`src/rtl/opa_issue_ctrl.sv`:
```
// ID->EX operand-A issue controller: decodes the source select, holds one issued
// instruction in a valid/ready output slice, and inserts load-use bubbles.
// Optional perf counters are enabled with the OPA_PERF_CNT_EN macro.
module opa_issue_ctrl #(
    parameter int WIDTH    = 32,
    parameter int LU_STALL = 1,
    parameter int CNT_W    = 16
) (
    input  logic             i_clk,
    input  logic             i_rst,
    input  logic             i_flush,
    input  logic             i_in_valid,
    output logic             o_in_ready,
    input  logic [31:0]      i_instr,
    input  logic [WIDTH-1:0] i_pc,
    output logic             o_out_valid,
    input  logic             i_out_ready,
    output logic [1:0]       o_uidetect,
    output logic [WIDTH-1:0] o_pc,
    output logic [4:0]       o_rs1,
    output logic [4:0]       o_rd,
    output logic             o_is_load,
    output logic [CNT_W-1:0] o_auipc_cnt,
    output logic [CNT_W-1:0] o_lui_cnt
);
    localparam int HZ_W = (LU_STALL < 1) ? 1 : $clog2(LU_STALL + 1);

    localparam logic [6:0] OP_LUI   = 7'b0110111;
    localparam logic [6:0] OP_AUIPC = 7'b0010111;
    localparam logic [6:0] OP_LOAD  = 7'b0000011;

    typedef enum logic {S_EMPTY, S_FULL} state_t;

    state_t            state_q, state_d;
    logic [1:0]        uid_q, uid_d;
    logic [WIDTH-1:0]  pc_q, pc_d;
    logic [4:0]        rs1_q, rs1_d;
    logic [4:0]        rd_q, rd_d;
    logic              ld_q, ld_d;
    logic [4:0]        hz_rd_q, hz_rd_d;
    logic [HZ_W-1:0]   hz_cnt_q, hz_cnt_d;

    logic [6:0] opc;
    logic [1:0] dec_uid;
    logic       dec_rs1_used;
    logic       hazard;
    logic       accept;
    logic       drain;
    logic       unused_instr_bits;

    assign opc               = i_instr[6:0];
    assign unused_instr_bits = ^{i_instr[31:20], i_instr[14:12]};

    always_comb begin
        dec_uid      = 2'b00;
        dec_rs1_used = 1'b0;
        if (opc == OP_LUI) begin
            dec_uid = 2'b10;
        end else if (opc == OP_AUIPC) begin
            dec_uid = 2'b01;
        end else begin
            case (opc)
                7'b0110011, 7'b0010011, 7'b0000011,
                7'b0100011, 7'b1100011, 7'b1100111: dec_rs1_used = 1'b1;
                default:                            dec_rs1_used = 1'b0;
            endcase
        end
    end

    // x0 never creates a dependency, and a zero stall depth disables the check.
    assign hazard = (LU_STALL != 0) && (hz_cnt_q != '0) && dec_rs1_used &&
                    (i_instr[19:15] == hz_rd_q) && (i_instr[19:15] != 5'd0);

    assign o_out_valid = (state_q == S_FULL);
    assign o_in_ready  = !i_rst && !i_flush && (!o_out_valid || i_out_ready) && !hazard;
    assign accept      = i_in_valid && o_in_ready;
    assign drain       = o_out_valid && i_out_ready;

    always_comb begin
        state_d  = state_q;
        uid_d    = uid_q;
        pc_d     = pc_q;
        rs1_d    = rs1_q;
        rd_d     = rd_q;
        ld_d     = ld_q;
        hz_rd_d  = hz_rd_q;
        hz_cnt_d = hz_cnt_q;

        if (i_flush) begin
            state_d  = S_EMPTY;
            hz_cnt_d = '0;
        end else begin
            if (accept) begin
                state_d = S_FULL;
                uid_d   = dec_uid;
                pc_d    = i_pc;
                rs1_d   = (dec_uid == 2'b00) ? i_instr[19:15] : 5'd0;
                rd_d    = i_instr[11:7];
                ld_d    = (opc == OP_LOAD);
            end else if (drain) begin
                state_d = S_EMPTY;
            end

            // A fresh load drain restarts the window rather than decrementing it.
            if (drain && ld_q && (rd_q != 5'd0)) begin
                hz_rd_d  = rd_q;
                hz_cnt_d = HZ_W'(LU_STALL);
            end else if (hz_cnt_q != '0) begin
                hz_cnt_d = hz_cnt_q - HZ_W'(1);
            end
        end
    end

    always_ff @(posedge i_clk) begin
        if (i_rst) begin
            state_q  <= S_EMPTY;
            uid_q    <= 2'b00;
            pc_q     <= '0;
            rs1_q    <= 5'd0;
            rd_q     <= 5'd0;
            ld_q     <= 1'b0;
            hz_rd_q  <= 5'd0;
            hz_cnt_q <= '0;
        end else begin
            state_q  <= state_d;
            uid_q    <= uid_d;
            pc_q     <= pc_d;
            rs1_q    <= rs1_d;
            rd_q     <= rd_d;
            ld_q     <= ld_d;
            hz_rd_q  <= hz_rd_d;
            hz_cnt_q <= hz_cnt_d;
        end
    end

    assign o_uidetect = uid_q;
    assign o_pc       = pc_q;
    assign o_rs1      = rs1_q;
    assign o_rd       = rd_q;
    assign o_is_load  = ld_q;

`ifdef OPA_PERF_CNT_EN
    logic [CNT_W-1:0] auipc_cnt_q, auipc_cnt_d;
    logic [CNT_W-1:0] lui_cnt_q, lui_cnt_d;

    // Saturating counts of issued PC/zero selects; flush does not clear them.
    always_comb begin
        auipc_cnt_d = auipc_cnt_q;
        lui_cnt_d   = lui_cnt_q;
        if (drain && !i_flush) begin
            if (uid_q == 2'b01 && auipc_cnt_q != '1) auipc_cnt_d = auipc_cnt_q + CNT_W'(1);
            if (uid_q == 2'b10 && lui_cnt_q != '1)   lui_cnt_d   = lui_cnt_q + CNT_W'(1);
        end
    end

    always_ff @(posedge i_clk) begin
        if (i_rst) begin
            auipc_cnt_q <= '0;
            lui_cnt_q   <= '0;
        end else begin
            auipc_cnt_q <= auipc_cnt_d;
            lui_cnt_q   <= lui_cnt_d;
        end
    end

    assign o_auipc_cnt = auipc_cnt_q;
    assign o_lui_cnt   = lui_cnt_q;
`else
    assign o_auipc_cnt = '0;
    assign o_lui_cnt   = '0;
`endif

endmodule

```
`config.mk`:
```
export PLATFORM = asap7
export DESIGN_NAME = opa_issue_ctrl
export DESIGN_NICKNAME = d
export VERILOG_FILES = /design/src/rtl/opa_issue_ctrl.sv
export SDC_FILE = /design/constraint.sdc
export NUM_CORES = 1
export LEC_CHECK = 0
export BUFFER_PORTS_ARGS = -buffer_cell BUFx2_ASAP7_75t_R
export CAP_MARGIN = 20
export CORE_UTILIZATION = 42
export CORNER = TC
export CTS_CLUSTER_SIZE = 8
export DETAILED_ROUTE_END_ITERATION = 10
export HOLD_SLACK_MARGIN = 3.0
export PLACE_DENSITY_LB_ADDON = 0.25
export SYNTH_ARGS = -nofsm -noshare
export SYNTH_HDL_FRONTEND = slang
export SYNTH_SLANG_ARGS = --single-unit
```
`constraint.sdc`:
```
# times in ps, capacitances in fF
create_clock -name i_clk -period 300 [get_ports i_clk]
set_clock_uncertainty 10 [all_clocks]
set_input_delay 30 -clock i_clk [delete_from_list [all_inputs] [get_ports i_clk]]
set_output_delay 30 -clock i_clk [all_outputs]
set_load 0.5 [all_outputs]
```
---- Word-level counts from Yosys, hierarchy flattened ----
Index checks and enable logic that the tools add are counted.
operators by class
  $add $sub $neg .......................... 1
  $mul .................................... 0
  divide/modulo/power cells ............... 0
  $lt $le $gt $ge ......................... 0
  eq/ne operators ......................... 9
  shifts and indexed selects .............. 0
  muxes and demuxes ....................... 10
  bitwise gates (word level) .............. 1
  reduce and logical (&&, ||, !) cells .... 23
operator list
  cell                                           count
  == test 7 x 6 -> 1 bit, second input constant  3
  == test 7 x 5 -> 1 bit, second input constant  2
  == test 7 bit, second input constant           2
  logical AND 1 bit                              10
  nonzero test 5 bit                             2
  2-to-1 mux 1 bit                               8
  == test 7 x 2 -> 1 bit, second input constant  1
  OR reduction 6 bit                             1
  == test 5 bit                                  1
  2-to-1 mux 5 bit                               1
  zero test 1 bit                                4
  AND reduction 2 bit                            2
  zero test 2 bit                                1
  2-to-1 mux 2 bit                               1
  nonzero test 2 bit                             1
  OR reduction 2 bit                             1
  logical OR 1 bit                               1
  NOT 1 bit                                      1
  subtractor 1 bit, second input constant        1
storage, ports and cells
  register bits after elaboration ......... 52
  bits in latches ......................... 0
  bits in writable memories ............... 0
  bits in read-only memories .............. 0
  input bits .............................. 69
  word-level logic and storage cells ...... 52
  memories kept ........................... 0

---- Longest topological paths before layout ----
Gate-level depths: netlist (run 1).
  depth in word-level cells ............... 12
  gate-level depth with buffers ........... 7
  gate-level depth less buffers ........... 6

---- Worst setup path before layout (run 1) ----
No wires, ideal clock.
  path type ............................... reg-to-reg
  start point ............................. reg hz_rd_q[0]
  end point ............................... reg pc_q[21] (netlist: o_pc[21])
  library setup time ...................... 17.2 ps
  arrival time ............................ 292.0 ps
  setup slack ............................. -19.2 ps
  cell stages (with the launch flop) ...... 8
  path buffers ............................ 1
  period minus slack after synthesis ...... 319.2 ps
  cells stage by stage .................... DFFHQNx1 -> XNOR2x1 -> OR4x1 -> OR5x1 -> OAI21x1 -> BUFx6f -> AND3x1 -> AO21x2
between the ends
  word-level cells in the longest chain between the ends .. 7
RTL lines
  item                           line  RTL
  from (decl)                    40    logic [4:0] hz_rd_q, hz_rd_d;
  from (signal assigned)         131   hz_rd_q <= hz_rd_d;
  == test 5 bit                  72    (i_instr[19:15] == hz_rd_q) && (i_instr[19:15] != 5'd0);
  logical AND 1 bit              71    assign hazard = (LU_STALL != 0) && (hz_cnt_q != '0) && dec_rs1_used &&
  logical AND 1 bit              72
  zero test 1 bit                75    assign o_in_ready = !i_rst && !i_flush && (!o_out_valid || i_out_ready) && !hazard;
  logical AND 1 bit              75
  logical AND 1 bit              76    assign accept = i_in_valid && o_in_ready;
  AND reduction 2 bit (no line)  n/a
  to (signal assigned)           127   pc_q <= pc_d;
  to (decl)                      36    logic [WIDTH-1:0] pc_q, pc_d;
Every way passes these cells.
A chain may end at the register's enable or synchronous reset.

---- Worst setup path after layout (run 1) ----
  start point ............................. reg hz_rd_q[4]
  end point ............................... out o_in_ready
between the ends
  word-level cells in the longest chain between the ends .. 5
RTL lines
  item               line  RTL
  == test 5 bit      72
  logical AND 1 bit  71
  logical AND 1 bit  72
  zero test 1 bit    75
  logical AND 1 bit  75
  to (decl)          13    output logic o_in_ready,
Every way passes these cells.

==> impl_metrics.yaml, run 1 <==
run_status:
  status: "finished, violations left"
  failed_checks: "setup timing"
detailed_routing:
  vias: 3028
  wl_m3_um: 348
  ant_nets: 0
  wl_per_cell_um: 1.48
  vias_per_cell: 5.54
  drtIter0Drc: 50
  drt-m2-wl_um: 288
  drt-pass1-iter-count: 2
  dr_wl_m4_um: 107
  finalWirelength_um: 807
  drc: 0
  routed.top_layer: "M5"
sta:
  fin_crit_sh_pct: 108
  finalHoldViolCount: 0
  setup_viol_count_final: 45
  fin_crit_ps: 324
  slew_viol_final: 0
  fmax_mhz: 3080
  rsz0062_at_grt: "yes"
  relSlewSlack_pct: 75.7
  fin_ws_ps: -24.2
  worst_slew_pin_slew_ps: 77.6
  setup_tns_ps: -669
finish:
  multi_input_area_um2: 13.5
  drive_gt1_share_pct: 55.3
  n_fill_cell: 461
  ff_latch_area_um2: 15.2
  final_nets: 549
  syn_to_final_growth_pct: 43.6
  layout_common_cells: "BUFx2 (191), INVx1 (54), AND3x1 (53)"
  final_core_util_pct: 61.9
  layoutNonFillerInstCount: 547
  final_common_cell: "BUFx2"
  antenna_cells: 0
  final_area_um2: 50.0
yosys:
  synth_area_per_cell_um2: 0.121
  ys_types: 26
  synth_xor_area_share_pct: 2.01
  synth_largest_area_cell: "DFFHQNx1"
  yosys-top-cells-area: "DFFHQNx1 (44%), AND3x1 (13%), AO21x2 (11%)"
  synth_compound_area_share_pct: 16.5
  synth_top_area_share_pct: 43.5
  seq_area_frac_synth_pct: 43.5
  yosys_register_bits: 52
  synth-simple-area-share_pct: 20.2
  synth_cells: 289
  ys_warn_count: 1
  ys.flop_type: "DFFHQNx1"
  syn-cell-area_um2: 34.8
  yosys.area_share.adder_pct: 0
  synth_comb_area_leader: "simple AND/OR/NAND/NOR gates"
  ys_async_sr_fraction_pct: 0
setup_path:
  reg2reg_to: "o_pc[22]"
  r2r_slack_ps: -18
  critPathLaunchType: "flip-flop"
  r2r_start: "hz_rd_q[4]"
  rr_worst_depth: 8
  end_kind: "output pin"
  path_max_fanout: 2
  critPathLaunch: "hz_rd_q[4]"
  cp_data_arrival_time_ps: 284
  crit_type: "flip-flop to output pin"
  required_ps: 260
clock_network:
  cts_tree: "done"
  clock-root-buffer: "BUFx2"
  clk_pin_slew_ps: 46
  numCtsBuffers: 5
  cts_buffer_depth: 2
  h-tree-depth: 2
  cts_sinks: 52
  clk_latency_ps: 57
job:
  cap_violations: 0
pwr:
  powerDensity_nw_per_um2: 7980
  p_sw_share_pct: 25.0
  p_leak_uw: 0.0473
  clkPwrFrac_pct: 24.9
  p_int_uw: 299
  switchingPower_uw: 99.7
  ir_drop_mv: 2.48
  pwr-share-comb_pct: 20.5
  p_seq_share_pct: 54.6
worst_hold_path:
  min_from: "i_rst"
  min_path_cells: 4
  worstHoldPathType: "input pin to flip-flop"
  hold_end: "o_out_valid"
global_routing:
  grt_overflow: 0
  grt_usage_pct: 8.05
  grt_pass1_wl_um: 1310
  grt_max_degree: 33
  grt_pass1_vias: 3135
floorplanning:
  core_area_um2: 80.8
  start_util_pct: 43.1
  die-area_um2: 123
  chipHeight_um: 11.1
  pin_count: 148
  die_w_um: 11.1
  fp-row-count: 33
place:
  io_buffers: 100
  placed_area_um2: 42.9
  placed_cells: 452
  gp_congestion: 0.520
  dpl.hpwl_um: 572
==> cell families after synthesis <==
group,after synthesis
other cells,1
buf+inv,101
flops,52
simple gates,78
xor+xnor,4
compound gates,53
==> routing by layer <==
| metal | GRT usage [%] | vias up |
|---|---|---|
| M3 | 15.4 | 208 |
| M4 | 4.14 | 69 |
| M6 | 0 | 0 |
| M7 | 0 | - |
| M5 | 3.52 | 0 |
| M2 | 16.4 | 1512 |
| M1 | - | 1239 |
==> worst max-delay path by stage <==
stage,endpoint,cells after the start
floorplan,o_pc[21],7
global placement,o_pc[29],7
detailed placement,o_pc[27],7
CTS,o_in_ready,5
global route,o_in_ready,5
finish,o_in_ready,5
==> flip-flops by register name (all words and copies together) (netlist names) <==
register,flops
hz_cnt_q,1
o_is_load,1
o_pc,32
hz_rd_q,5
o_uidetect,2
o_rs1,5
o_out_valid,1
o_rd,5
==> synth_stat cells (2+ instances only) <==
cell / number
XNOR2x1: 4
OA21x2: 2
OR2x2: 7
BUFx3: 5
BUFx2: 38
AO21x2: 39
INVx1: 54
NAND2x1: 5
DFFHQNx1: 52
AND2x2: 2
BUFx6f: 4
AND3x1: 53
OA211x2: 6
AND4x1: 2
OR4x1: 3
NOR2x1: 3
==> stage by stage <==
stage	hold slack (ps)	setup WS (ps)	total power (µW)
final	6.09	-24.2	399
after global placement	37.3	-2.74	290
after global routing	6.61	-36.7	412
after CTS	4.18	-35.0	401
after detailed placement	37.9	-5.39	290
after floorplan	15.7	-8.69	270
==> power by group through the flow <==
stage / sequential [µW] / combinational [µW] / clock [µW]
after floorplan: 227 / 43.0 / 0
after global placement: 227 / 62.2 / 0
after detailed placement: 228 / 62.5 / 0
after CTS: 218 / 81.3 / 102
after global routing: 218 / 86.5 / 107
final: 218 / 81.7 / 99.2
==> what timing repair did <==
item	CTS	global route
resized for setup	1	0
hold buffers	86	0
endpoints found under the hold margin	45	0
gates cloned	0	0
setup buffers	1	0
pin swaps	21	11
endpoints found under the setup margin	45	47
==> cell type report <==
class                           instances  area share, %
Clock buffer                            7           1.28
Inverter                               54           4.72
Clock inverter                          1          0.146
Tie cell                               32           2.80
Timing Repair Buffer                  200           29.9
Multi-Input combinational cell        135           26.9
Sequential cell                        52           30.3
Tap cell                               66           3.85
==> critical path, cell delays in order, from the launching register on <==
cell	delay [ps]
DFFHQNx1	67
XNOR2x1	26
OR4x1	39
OR5x1	43
OA211x2	34
BUFx3	19
No activity file was read; power rests on OpenSTA's default activity.
==> run 2, diff against run 1 <==
--- a/config.mk
+++ b/config.mk
@@ -7,11 +7,11 @@
 export LEC_CHECK = 0
 export BUFFER_PORTS_ARGS = -buffer_cell BUFx2_ASAP7_75t_R
 export CAP_MARGIN = 20
+export CORE_MARGIN = 2.5
 export CORE_UTILIZATION = 42
 export CORNER = TC
 export CTS_CLUSTER_SIZE = 8
 export DETAILED_ROUTE_END_ITERATION = 10
-export HOLD_SLACK_MARGIN = 3.0
 export PLACE_DENSITY_LB_ADDON = 0.25
 export SYNTH_ARGS = -nofsm -noshare
 export SYNTH_HDL_FRONTEND = slang
==> constraint.sdc (replaced) <==
# times in ps, capacitances in fF
create_clock -name i_clk -period 289 [get_ports i_clk]
set_clock_uncertainty 10 [all_clocks]
set_input_delay 28.9 -clock i_clk [delete_from_list [all_inputs] [get_ports i_clk]]
set_output_delay 28.9 -clock i_clk [all_outputs]
set_load 0.5 [all_outputs]
==> run 2 against run 1 <==
Effect of this change:
- the flow still finishes with violations (setup timing)
- final cell count up 1.5%
- largest power group unchanged
- hold slack lost 3.2 ps
- via count grew 2.4%
==> impl_metrics.yaml, run 2 (synthesis results as in run 1) <==
finish:
  final_core_util_pct: 66.2
  final_nets: 559
  layoutNonFillerInstCount: 555
  antenna_cells: 0
  final_common_cell: "BUFx2"
  largest_reg_flops: 32
  layout_common_cells: "BUFx2 (190), INVx1 (54), AND3x1 (53)"
  drive_gt1_share_pct: 56.2
  syn_to_final_growth_pct: 48.1
detailed_routing:
  wl_m3_um: 443
  ant_nets: 0
  finalWirelength_um: 1080
  drt-m2-wl_um: 382
  wl_per_cell_um: 1.94
  drtIter0Drc: 41
  drt-pass1-iter-count: 3
  dr_wl_m4_um: 150
  vias: 3101
  drc: 0
  vias_per_cell: 5.59
sta:
  fmax_mhz: 2940
  fin_ws_ps: -50.9
  fin_crit_sh_pct: 118
  fin_crit_ps: 340
  setup_tns_ps: -1379
  holdWs_ps: 2.85
  setup_viol_count_final: 47
  rsz0062_at_grt: "yes"
  relSlewSlack_pct: 73.1
  finalHoldViolCount: 0
  slew_viol_final: 0
  worst_slew_pin_slew_ps: 86.1
place:
  dpl.hpwl_um: 772
  placed_cells: 453
  gp_congestion: 0.513
  io_buffers: 100
floorplanning:
  die_w_um: 14.1
  start_util_pct: 44.7
  chipHeight_um: 14.1
  fp-row-count: 32
  die-area_um2: 199
  pin_count: 148
  core_area_um2: 77.9
clock_network:
  clk_pin_slew_ps: 45
  clock-root-buffer: "BUFx2"
  cts_tree: "done"
  clk_latency_ps: 58
  cts_sinks: 52
  h-tree-depth: 2
  numCtsBuffers: 5
  cts_buffer_depth: 2
setup_path:
  critPathMaxStageDelay_ps: 67
  path_max_fanout: 2
  end_kind: "output pin"
  cp_data_arrival_time_ps: 301
  crit_top_cell: "BUFx3"
  critPathLaunchType: "flip-flop"
  slowest_stage: "DFFHQNx1"
  crit_type: "flip-flop to output pin"
  required_ps: 250
  critical_path.cell_chain: "XNOR2x1, OR4x1, OR5x1, BUFx3, OA211x2, BUFx3"
global_routing:
  grt_pass1_wl_um: 1600
  grt_overflow: 0
  grt_pass1_vias: 3043
  grt_usage_pct: 6.33
  grt_max_degree: 37
run_status:
  failed_checks: "setup timing"
  status: "finished, violations left"
worst_hold_path:
  worstHoldPathType: "input pin to flip-flop"
pwr:
  ir_drop_mv: 2.18
  p_leak_uw: 0.0511
  powerDensity_nw_per_um2: 8000
  p_total_uw: 413
job:
  cap_violations: 0
run 2: critical path, delay by kind of cell, from the launching register on:
kind | cells | cell delay [ps]
compound gates | 1 | 30
xor+xnor | 1 | 26
buf+inv | 2 | 41
flops | 1 | 67
simple gates | 2 | 81
run 2: report_power, final:
group	internal, µW	total (µW)	switching, µW
logic	54.8	91.8	37.0
registers	223	226	3.19
clock network	30.7	94.6	63.8
total	309	413	104
run 2: path summary, 6_finish.rpt:
check	depth (start not counted)	slack (ps)	endpoint	startpoint
hold reg to reg	2	63	hz_rd_q[1]	o_rd[1]
setup reg to reg	9	-36	o_rs1[1]	hz_rd_q[4]
setup / recovery	6	-51	o_in_ready	hz_rd_q[4]
hold / removal	4	3	o_out_valid	i_rst
run 2: timing repair:
action | 4_1_cts | 5_1_grt
resized for setup | 18 | 1
setup buffers | 4 | 0
gates cloned | 7 | 0
endpoints found under the hold margin | 41 | 0
hold buffers | 83 | 0
endpoints found under the setup margin | 46 | 47
pin swaps | 2 | 3
run 2: area by class of cell:
| class | instances | area [µm²] |
|---|---|---|
| Sequential cell | 52 | 15.2 |
| Fill cell | 432 | 26.3 |
| Inverter | 54 | 2.36 |
| Multi-Input combinational cell | 135 | 13.5 |
| Clock buffer | 8 | 0.627 |
| Tie cell | 32 | 1.40 |
| Tap cell | 64 | 1.87 |
| Timing Repair Buffer | 210 | 16.7 |
run 2: per-stage QoR:
stage,setup WS (ps),instance area [µm²]
global route,-62.1,51.6
CTS,-55.5,51.5
detailed placement,-12.9,43.2
global placement,-11.7,43.2
floorplan,-19.7,36.2
finish,-50.9,51.6
run 2: routing by layer:
metal / track usage, % / share of wire (%)
M4: 4.55 / 14
M5: 3.19 / 9.2
M2: 12.1 / 36
M3: 11.4 / 41
M6: 0 / 0
M7: 0 / 0
